$ cat src/rtl/stream_packer.sv
// Packs RATIO consecutive upstream words, LSB-first, into one wide word on a
// valid/ready output register; flush emits a zero-padded partial word with its count.
module stream_packer #(
  parameter int DATA_WIDTH  = 6,
  parameter int RATIO       = 4,
  parameter int COUNT_WIDTH = 3
) (
  input  logic                          clk,
  input  logic                          rst,
  input  logic                          up_ready,
  input  logic [DATA_WIDTH-1:0]         up_data,
  output logic                          up_pop,
  input  logic                          flush,
  output logic                          dn_valid,
  output logic [DATA_WIDTH*RATIO-1:0]   dn_data,
  output logic [COUNT_WIDTH-1:0]        dn_count,
  input  logic                          dn_ready
);

  localparam int CNT_W = (RATIO > 2) ? $clog2(RATIO) : 1;
  localparam int ACC_W = DATA_WIDTH * (RATIO - 1);
  localparam logic [CNT_W-1:0] LAST = CNT_W'(RATIO - 1);

  logic [CNT_W-1:0]              r_cnt;
  logic [ACC_W-1:0]              r_acc;
  logic                          r_dn_valid;
  logic [DATA_WIDTH*RATIO-1:0]   r_dn_data;
  logic [COUNT_WIDTH-1:0]        r_dn_count;
  logic                          r_flush_pending;
  logic                          w_out_free;
  logic                          w_pop;

  assign w_out_free = !r_dn_valid || dn_ready;
  // Only the word completing a pack needs the output register free.
  assign w_pop = up_ready && !r_flush_pending && !rst && ((r_cnt != LAST) || w_out_free);

  assign up_pop   = w_pop;
  assign dn_valid = r_dn_valid;
  assign dn_data  = r_dn_data;
  assign dn_count = r_dn_count;

  always_ff @(posedge clk) begin
    if (rst) begin
      r_cnt           <= '0;
      r_acc           <= '0;
      r_dn_valid      <= 1'b0;
      r_dn_data       <= '0;
      r_dn_count      <= '0;
      r_flush_pending <= 1'b0;
    end else begin
      if (r_dn_valid && dn_ready) begin
        r_dn_valid <= 1'b0;
      end
      if (flush && !r_flush_pending) begin
        r_flush_pending <= 1'b1;
      end
      // Pops are blocked while a flush is pending, so the two branches never compete.
      if (r_flush_pending && w_out_free) begin
        if (r_cnt != '0) begin
          r_dn_data  <= {{DATA_WIDTH{1'b0}}, r_acc};
          r_dn_count <= COUNT_WIDTH'(r_cnt);
          r_dn_valid <= 1'b1;
        end
        r_cnt           <= '0;
        r_acc           <= '0;
        r_flush_pending <= 1'b0;
      end else if (w_pop) begin
        if (r_cnt == LAST) begin
          r_dn_data  <= {up_data, r_acc};
          r_dn_count <= COUNT_WIDTH'(RATIO);
          r_dn_valid <= 1'b1;
          r_cnt      <= '0;
          r_acc      <= '0;
        end else begin
          for (int unsigned k = 0; k < RATIO - 1; k++) begin
            if (r_cnt == CNT_W'(k)) begin
              r_acc[k*DATA_WIDTH +: DATA_WIDTH] <= up_data;
            end
          end
          r_cnt <= r_cnt + CNT_W'(1);
        end
      end
    end
  end

endmodule
$ cat config.mk
export PLATFORM = asap7
export DESIGN_NAME = stream_packer
export DESIGN_NICKNAME = d
export VERILOG_FILES = /design/src/rtl/stream_packer.sv
export SDC_FILE = /design/constraint.sdc
export NUM_CORES = 1
export LEC_CHECK = 0
export BUFFER_PORTS_ARGS = -buffer_cell BUFx2_ASAP7_75t_R
export CORE_MARGIN = 2
export CORE_UTILIZATION = 30
export CORNER = TC
export DETAILED_ROUTE_END_ITERATION = 6
export HOLD_SLACK_MARGIN = 15.0
export SYNTH_ARGS = -nofsm -noshare
export SYNTH_HDL_FRONTEND = slang
export SYNTH_SLANG_ARGS = --single-unit
$ cat constraint.sdc
# times in ps, capacitances in fF
create_clock -name clk -period 310 [get_ports clk]
set_input_delay 62 -clock clk [delete_from_list [all_inputs] [get_ports clk]]
set_output_delay 62 -clock clk [all_outputs]
set_load 3 [all_outputs]
$ cat asap7_excerpts/config.mk
# Some lines of asap7/config.mk
# The design's config.mk overrides what is set with ?=.
export DONT_USE_CELLS          = *x1p*_ASAP7* *xp*_ASAP7*
export DONT_USE_CELLS          += SDF* ICG*
export IO_PLACER_H             ?= M4
export IO_PLACER_V             ?= M5
export MIN_ROUTING_LAYER       ?= M2
export MIN_CLK_ROUTING_LAYER   ?= M4
export MAX_ROUTING_LAYER       ?= M7
$ cat asap7_excerpts/tech.lef
# Some lines of asap7/lef/asap7_tech_1x_201209.lef
LAYER M2
  TYPE ROUTING ;
  DIRECTION HORIZONTAL ;
  WIDTH 0.018 ;
  PITCH 0.045 0.036 ;
END M2
LAYER M3
  TYPE ROUTING ;
  DIRECTION VERTICAL ;
  PITCH 0.036 ;
  WIDTH 0.018 ;
END M3
LAYER M4
  TYPE ROUTING ;
  DIRECTION HORIZONTAL ;
  PITCH 0.048 ;
  WIDTH 0.024 ;
END M4
LAYER M5
  TYPE ROUTING ;
  DIRECTION VERTICAL ;
  PITCH 0.048 ;
  WIDTH 0.024 ;
END M5
LAYER M6
  TYPE ROUTING ;
  DIRECTION HORIZONTAL ;
  PITCH 0.064 ;
  WIDTH 0.032 ;
END M6
LAYER M7
  TYPE ROUTING ;
  DIRECTION VERTICAL ;
  PITCH 0.064 ;
  WIDTH 0.032 ;
  TYPE ROUTING ;
  DIRECTION VERTICAL ;
END M7
# Some lines of asap7/lef/asap7sc7p5t_28_R_1x_220121a.lef
SITE asap7sc7p5t
  CLASS CORE ;
  SIZE 0.054 BY 0.270 ;
END asap7sc7p5t
$ cat asap7_excerpts/setRC.tcl
# Some lines of asap7/setRC.tcl
# kohm/um and fF/um, for estimates until the routed wires are extracted.
set_layer_rc -layer M2 -resistance 4.62311E-02 -capacitance 1.84542E-01
set_layer_rc -layer M3 -resistance 3.63251E-02 -capacitance 1.53955E-01
set_layer_rc -layer M4 -resistance 2.03083E-02 -capacitance 1.89434E-01
set_layer_rc -layer M5 -resistance 1.93005E-02 -capacitance 1.71593E-01
set_layer_rc -layer M6 -resistance 1.18619E-02 -capacitance 1.76146E-01
set_layer_rc -layer M7 -resistance 1.25311E-02 -capacitance 1.47030E-01
set_wire_rc -signal -resistance 3.23151E-02 -capacitance 1.73323E-01
set_wire_rc -clock -resistance 5.13971E-02 -capacitance 1.44549E-01
$ cat asap7_excerpts/cells.lib
/* Parts of the Liberty data used for synthesis and timing (excerpt, values as in the source).
   Cells: for some kinds of gate, the type with the most instances after synthesis. Some cells of
   the worst setup path after synthesis are included. Delay tables are given for some arcs of that
   path. Units and nominal conditions, the same in each file, are given once. Everything else is
   left out. */
/* asap7/lib/NLDM/asap7sc7p5t_AO_RVT_TT_nldm_211120.lib.gz */
library (asap7sc7p5t_AO_RVT_TT_nldm_211120) {
  delay_model : table_lookup;
  capacitive_load_unit (1,ff);
  leakage_power_unit : "1pW";
  time_unit : "1ps";
  voltage_unit : "1V";
  input_threshold_pct_fall : 50;
  input_threshold_pct_rise : 50;
  nom_temperature : 25;
  nom_voltage : 0.7;
  output_threshold_pct_fall : 50;
  output_threshold_pct_rise : 50;
  slew_lower_threshold_pct_fall : 10;
  slew_lower_threshold_pct_rise : 10;
  slew_upper_threshold_pct_fall : 90;
  slew_upper_threshold_pct_rise : 90;
  operating_conditions (PVT_0P7V_25C) {
    process : 1;
    temperature : 25;
    voltage : 0.7;
  }
  cell (AO21x1_ASAP7_75t_R) {
    area : 0.08748;
    leakage_power () {
      value : 121.333;
    }
    pin (Y) {
      direction : output;
      function : "(A1 * A2) + (B)";
    }
    pin (A1) {
      direction : input;
      capacitance : 0.556025;
      rise_capacitance : 0.556025;
      fall_capacitance : 0.547479;
    }
    pin (A2) {
      direction : input;
      capacitance : 0.57002;
      rise_capacitance : 0.57002;
      fall_capacitance : 0.56961;
    }
    pin (B) {
      direction : input;
      capacitance : 0.570737;
      rise_capacitance : 0.56451;
      fall_capacitance : 0.570737;
    }
  }
}
/* asap7/lib/NLDM/asap7sc7p5t_INVBUF_RVT_TT_nldm_220122.lib.gz */
library (asap7sc7p5t_INVBUF_RVT_TT_nldm_211120) {
  cell (INVx1_ASAP7_75t_R) {
    area : 0.04374;
    leakage_power () {
      value : 51.1588;
    }
    pin (Y) {
      direction : output;
      function : "!A";
    }
    pin (A) {
      direction : input;
      capacitance : 0.619928;
      rise_capacitance : 0.619928;
      fall_capacitance : 0.619647;
    }
  }
}
/* asap7/lib/NLDM/asap7sc7p5t_SEQ_RVT_TT_nldm_220123.lib */
library (asap7sc7p5t_SEQ_RVT_TT_nldm_220123) {
  cell (DFFHQNx1_ASAP7_75t_R) {
    area : 0.2916;
    leakage_power () {
      value : 229.737;
    }
    pin (QN) {
      direction : output;
      function : "IQN";
    }
    pin (CLK) {
      direction : input;
      capacitance : 0.474736;
      rise_capacitance : 0.474467;
      fall_capacitance : 0.474736;
    }
    pin (D) {
      direction : input;
      capacitance : 0.558822;
      rise_capacitance : 0.558822;
      fall_capacitance : 0.555706;
    }
    ff (IQN,IQNN) {
      clocked_on : "CLK";
      next_state : "!D";
    }
  }
}
/* asap7/lib/NLDM/asap7sc7p5t_SIMPLE_RVT_TT_nldm_211120.lib.gz */
library (asap7sc7p5t_SIMPLE_RVT_TT_nldm_211120) {
  lu_table_template (delay_template_7x7_x1) {
    variable_1 : input_net_transition;
    variable_2 : total_output_net_capacitance;
  }
  cell (NAND2x1_ASAP7_75t_R) {
    area : 0.08748;
    pin (Y) {
      direction : output;
      function : "(!A) + (!B)";
      timing () {
        related_pin : "A";
        timing_sense : negative_unate;
        timing_type : combinational;
        cell_rise (delay_template_7x7_x1) {
          index_1 ("5, 10, 20, 40, 80, 160, 320");
          index_2 ("0.72, 1.44, 2.88, 5.76, 11.52, 23.04, 46.08");
          values ( \
            "10.3771, 13.3413, 19.1228, 30.5845, 53.379, 98.8811, 189.833", \
            "12.0925, 15.154, 20.9162, 32.3863, 55.2153, 100.62, 191.583", \
            "15.7507, 18.7545, 24.5881, 36.0576, 58.8838, 104.254, 195.214", \
            "21.3315, 25.3203, 32.1452, 43.7216, 66.2966, 111.945, 202.613", \
            "29.1912, 34.8475, 43.9521, 58.3469, 81.6269, 126.7, 217.199", \
            "40.4332, 48.1528, 60.5689, 80.4883, 110.823, 157.212, 247.532", \
            "57.4361, 67.6185, 84.5849, 111.54, 153.242, 214.379, 309.309" \
          );
        }
      }
    }
    pin (A) {
      direction : input;
      capacitance : 0.990183;
      rise_capacitance : 0.990183;
      fall_capacitance : 0.953971;
    }
    pin (B) {
      direction : input;
      capacitance : 0.990331;
      rise_capacitance : 0.988843;
      fall_capacitance : 0.990331;
    }
  }
  cell (OR2x2_ASAP7_75t_R) {
    area : 0.08748;
    pin (Y) {
      direction : output;
      function : "(A) + (B)";
      timing () {
        related_pin : "B";
        timing_sense : positive_unate;
        timing_type : combinational;
        cell_fall (delay_template_7x7_x1) {
          index_1 ("5, 10, 20, 40, 80, 160, 320");
          index_2 ("1.44, 2.88, 5.76, 11.52, 23.04, 46.08, 92.16");
          values ( \
            "22.7402, 26.1801, 31.8515, 41.8772, 60.9155, 98.477, 173.418", \
            "24.0987, 27.5225, 33.2169, 43.2571, 62.3079, 99.8879, 174.817", \
            "27.3217, 30.7461, 36.4453, 46.491, 65.5452, 103.114, 178.033", \
            "33.2661, 36.7419, 42.4701, 52.54, 71.5134, 109.112, 184.046", \
            "41.655, 45.286, 51.1951, 61.4608, 80.6826, 118.15, 193.069", \
            "53.1033, 57.0376, 63.2255, 73.6393, 92.5639, 130.781, 205.428", \
            "68.0405, 72.4828, 79.3239, 90.0236, 109.318, 146.76, 221.716" \
          );
        }
      }
    }
    pin (A) {
      direction : input;
      capacitance : 0.506717;
      rise_capacitance : 0.495458;
      fall_capacitance : 0.506717;
    }
    pin (B) {
      direction : input;
      capacitance : 0.520764;
      rise_capacitance : 0.520764;
      fall_capacitance : 0.519559;
    }
  }
}
; ---- Word level (Yosys, flattened, before mapping)
; Cells that the tools add are included.
[totals]
register_bits = 49
in_bits = 11
output_inout_bits = 29
elab_cells = 55
[op_classes]
addsub = 1
eq_ne = 5
muxes = 18
reduce_logical = 23
[ops]
columns = cell, n
row1 = $mux W24, 4
row2 = $mux W18, 1
row3 = $mux W6, 3
row4 = $mux W3, 4
row5 = $reduce_bool A2 Y1, 6
row6 = $logic_and A1 B1 Y1, 6
row7 = $reduce_and A2 Y1, 3
row8 = $mux W1, 5
row9 = $eq A2 B2 Y1 const B, 2
row10 = $logic_not A1 Y1, 3
row11 = $reduce_and A3 Y1, 1
row12 = $add A2 B1 Y2 const B, 1
row13 = $eq A2 B1 Y1 const B, 1
row14 = $logic_not A2 Y1, 1
row15 = $logic_or A1 B1 Y1, 2
row16 = $mux W2, 1
row17 = $ne A2 B1 Y1 const B, 1
row18 = $ne A2 B2 Y1 const B, 1
row19 = $reduce_or A2 Y1, 1

; ---- Depth between registers and ports, before layout
[depth]
depth_word = 6
depth_mapped = 7
ltp_nobuf = 4

; ---- Least setup slack after synthesis
; Ideal clock, no wire load.
[synth_path]
kind = register to register
start = register r_cnt[1]
end = register r_dn_data[10] (netlist: dn_data[10])
setup_ps = 20.2
t_arrival_ps = 251.8
t_required_ps = 289.8
path_slack_ps = 38.0
path_stages_with_launch = 6
n_path_buf = 1
synth_period_minus_slack_ps = 272.0
path_cell_list = DFFHQNx1 OR2x2 OR5x1 NAND2x1 BUFx3 OA211x2
[synth_between]
elab_chain_len = 5
elab_cells_between_ends = 9
cone_classes = 3 x eq/ne / 6 x reduce/logical
[synth_rtl]
columns = item, line_no
row1 = "start, declared", 24  ; logic [CNT_W-1:0] r_cnt;
row2 = "start signal, assigned", 80  ; r_cnt <= r_cnt + CNT_W'(1);
row3 = $ne A2 B2 Y1, 35  ; assign w_pop = up_ready && !r_flush_pending && !rst && ((r_cnt != LAST) || w_out_free);
row4 = $logic_or A1 B1 Y1, 35
row5 = $logic_and A1 B1 Y1, 35
row6 = $reduce_bool A2 Y1 (no line), -
row7 = $reduce_and A3 Y1 (no line) (*), -
row8 = "end signal, assigned", 60  ; r_dn_data <= {{DATA_WIDTH{1'b0}}, r_acc};
row9 = "end signal, assigned", 69  ; r_dn_data <= {up_data, r_acc};
row10 = "end, declared", 27  ; logic [DATA_WIDTH*RATIO-1:0] r_dn_data;
; Mark *: on every way between the ends. The rest lies on a longest branch, timed or not.
; A chain may end at the register's enable or synchronous reset.

; ---- Final worst setup path
[layout_path]
start = register r_cnt[0]
end = output port up_pop
[layout_between]
elab_chain_len = 3
[layout_rtl]
columns = item, line_no
row1 = $ne A2 B2 Y1, 35
row2 = $logic_or A1 B1 Y1, 35
row3 = $logic_and A1 B1 Y1, 35
row4 = "end, declared", 12  ; output logic up_pop,
; Every way passes these cells.

; ---- The excerpt's cells in the synthesized netlist
[synth_cell_usage]
columns = lib_cell, n, total_area_um2
row1 = INVx1, 52, 2.274
row2 = DFFHQNx1, 49, 14.288
row3 = AO21x1, 26, 2.274
row4 = NAND2x1, 8, 0.700
row5 = OR2x2, 2, 0.175
row6 = types not in the excerpt (16), 109, 10.920
row7 = all cells, 246, 30.633

; ---- Worst setup path after synthesis, arc by arc
; Ideal clock, no wire load.
[synth_launch]
kind = register to register
launch_clk_at_ps = 0.0
[synth_arcs]
columns = lib_cell, arc, edges, in_slew_ps, load_fF, cell_delay_ps
row1 = DFFHQNx1, CLK to QN, rise to fall, 0.0, 4.33, 63.5
row2 = OR2x2, B to Y, fall to fall, 44.1, 2.66, 37.1
row3 = OR5x1, E to Y, fall to fall, 16.1, 2.16, 55.8
row4 = NAND2x1, A to Y, fall to rise, 26.6, 4.76, 34.6
row5 = BUFx3, A to Y, rise to rise, 50.1, 5.17, 33.3
row6 = OA211x2, A2 to Y, rise to rise, 20.3, 0.56, 27.5
[synth_capture]
t_arrival_ps = 251.8
t_required_ps = 289.8
path_slack_ps = 38.0

==> metrics.yaml <==
syn_nets: 257
power_mw: 0.340
slew_violations: 0
max_freq_mhz: 3350
multi_input_area_um2: 12.7
overflow: 0
path_class: "register to output pin"
drt_pass1_iterations: 2
grt_pass1_vias: 1915
clock_sinks: 49
cts_root_buffer: "BUFx2"
hpwl_um: 470
clockBufferDepth: 2
hold_viol: 0
netlist_instances: 246
maxCapViolCount: 0
htree_levels: 2
powerDensity_nw_per_um2: 9450
grt_start_max_net_pins: 21
via_per_inst: 5.96
drive_gt1_frac: 0.345
arrival_ps: 237
grt_usage: 0.0381
diodes: 0
worstMarginPinSlew_ps: 119
dieArea_um2: 199
crit_required_ps: 248
drt_iter0_markers: 66
n_fill_cell: 499
dpl.cell_count: 350
postCtsResizedCells: 0
portBuffers: 39
ys_types: 21
syn_area_per_cell_um2: 0.125
die_h_um: 14.1
place_ws_ps: 24.3
clock_skew_ps: 7.06
synth_most_common_cell: "INVx1"
die_w_um: 14.1
hold_path_class: "primary input to register"
ff_latch_area_um2: 14.3
syn-cell-area_um2: 30.6
cp-end-kind: "output pin"
r2r_slack_ps: 26
holdBufCountCts: 0
layout.cells.non_filler: 359
setup_ws_ps: 11.2
fin_crit_sh: 0.964
drt_drc_violations_left: 0
p_leak_nw: 34.9
cts_tree: "done"
rows: 36
routed_wl_um: 616
clock_latency_ps: 57
core_um2: 97.6
wl_per_cell_um: 1.72
tns_ps: 0
pin_count: 40
clkTransAtPathRegs_ps: 44
synth_common_cells: "INVx1 (52), DFFHQNx1 (49), AO21x1 (26)"
cts_setup_buffers: 0
vias: 2139
rsz0062_at_grt: "false"
yosys-top-cells-area: "DFFHQNx1 (47%), OA211x2 (7.6%), AO21x1 (7.4%)"
synth_top_cell_by_area: "DFFHQNx1"
ys_async_sr_fraction: 0
synth_flop_cell: "DFFHQNx1"
syn_to_final_growth_pct: 17.3
slew-limit-headroom: 0.627
finalCriticalPeriod_ps: 299
grt_pass1_wl_um: 972
finalNetCount: 297
ys_seq_area_frac: 0.466
setup_viol: 0
gp_congestion: 0.521
drtAntennaViolNets: 0
critPathLaunchType: "register"
outcome: "complete, no violations"
initial_core_util: 0.314
cp_max_fo: 13
tritoncts.num_buffers: 5
synth-seq-cells: 49
yosys_warnings: 1
synth_top_area_frac: 0.466
peakVddDrop_mv: 2.20
[report_power, final]
group / leakage [nW] / switching, mW / internal [mW]
Sequential: 10.8 / 0.00297 / 0.194
Combinational: 23.2 / 0.0249 / 0.0179
Clock: 0.921 / 0.0577 / 0.0416
Total: 34.9 / 0.0856 / 0.254
[state kept, by name (all words and copies together), names as in the netlist]
| name | flops |
|---|---|
| r_acc | 18 |
| dn_data | 24 |
| dn_valid | 1 |
| r_flush_pending | 1 |
| dn_count | 3 |
| r_cnt | 2 |
[through the flow]
step                hold slack (ps)  utilization  instance area [um2]
floorplan                      64.3            -                 30.6
global placement               66.3        0.359                 35.0
detailed placement             66.5        0.359                 35.0
CTS                            19.0        0.367                 35.8
global route                   15.9        0.368                 35.9
finish                         20.0        0.368                 35.9
[worst max-delay path, stage by stage, from the launching register on]
cell      delay, ps
DFFHQNx1         68
OR2x2            30
BUFx3            28
OA21x2           29
BUFx2            24
[cell usage in the layout (no fill, tap or decap)]
cell      count
AND4x1        1
AND2x2        3
DFFHQNx1     49
OR3x1         3
OR2x2         2
NAND2x1       8
BUFx3        10
BUFx2        44
AO33x2        1
OA211x2      20
OA222x2       1
OA21x2       15
OR5x1         1
AND5x1        2
AOI21x1       6
BUFx4f        2
BUFx10        1
INVx1        52
NOR2x1       18
AO32x1        8
AO21x1       26
AND3x1       14
[worst paths after layout]
kind                                start                       end  cells after the start
max                 r_cnt[0]$_SDFFE_PP0P_                    up_pop                      4
min                                   rst       dn_valid$_SDFF_PP0_                      2
max reg2reg  r_flush_pending$_SDFFE_PP0P_  dn_data[13]$_SDFFE_PP0P_                      4
min reg2reg         r_acc[4]$_SDFFE_PP0P_     r_acc[4]$_SDFFE_PP0P_                      2
[area by class of cell]
| type | count | share of cell area |
|---|---|---|
| Multi-Input combinational cell | 129 | 0.355 |
| Sequential cell | 49 | 0.398 |
| Timing Repair Buffer | 49 | 0.103 |
| Clock buffer | 8 | 0.0223 |
| Tap cell | 72 | 0.0584 |
| Inverter | 52 | 0.0633 |
[kinds of logic after synthesis]
kind of cell    count (synthesis)  share of synthesized area
compound gates                 77                      0.264
buf+inv                        68                      0.118
simple gates                   52                      0.152
flops                          49                      0.466
[routing by layer]
layer | GRT usage | wire, um
M7 | 0 | 0
M3 | 0.0707 | 278
M4 | 0.0204 | 63
M2 | 0.0829 | 255
M6 | 0 | 0
M5 | 0.0127 | 19
(Power assumes the default switching activity.)
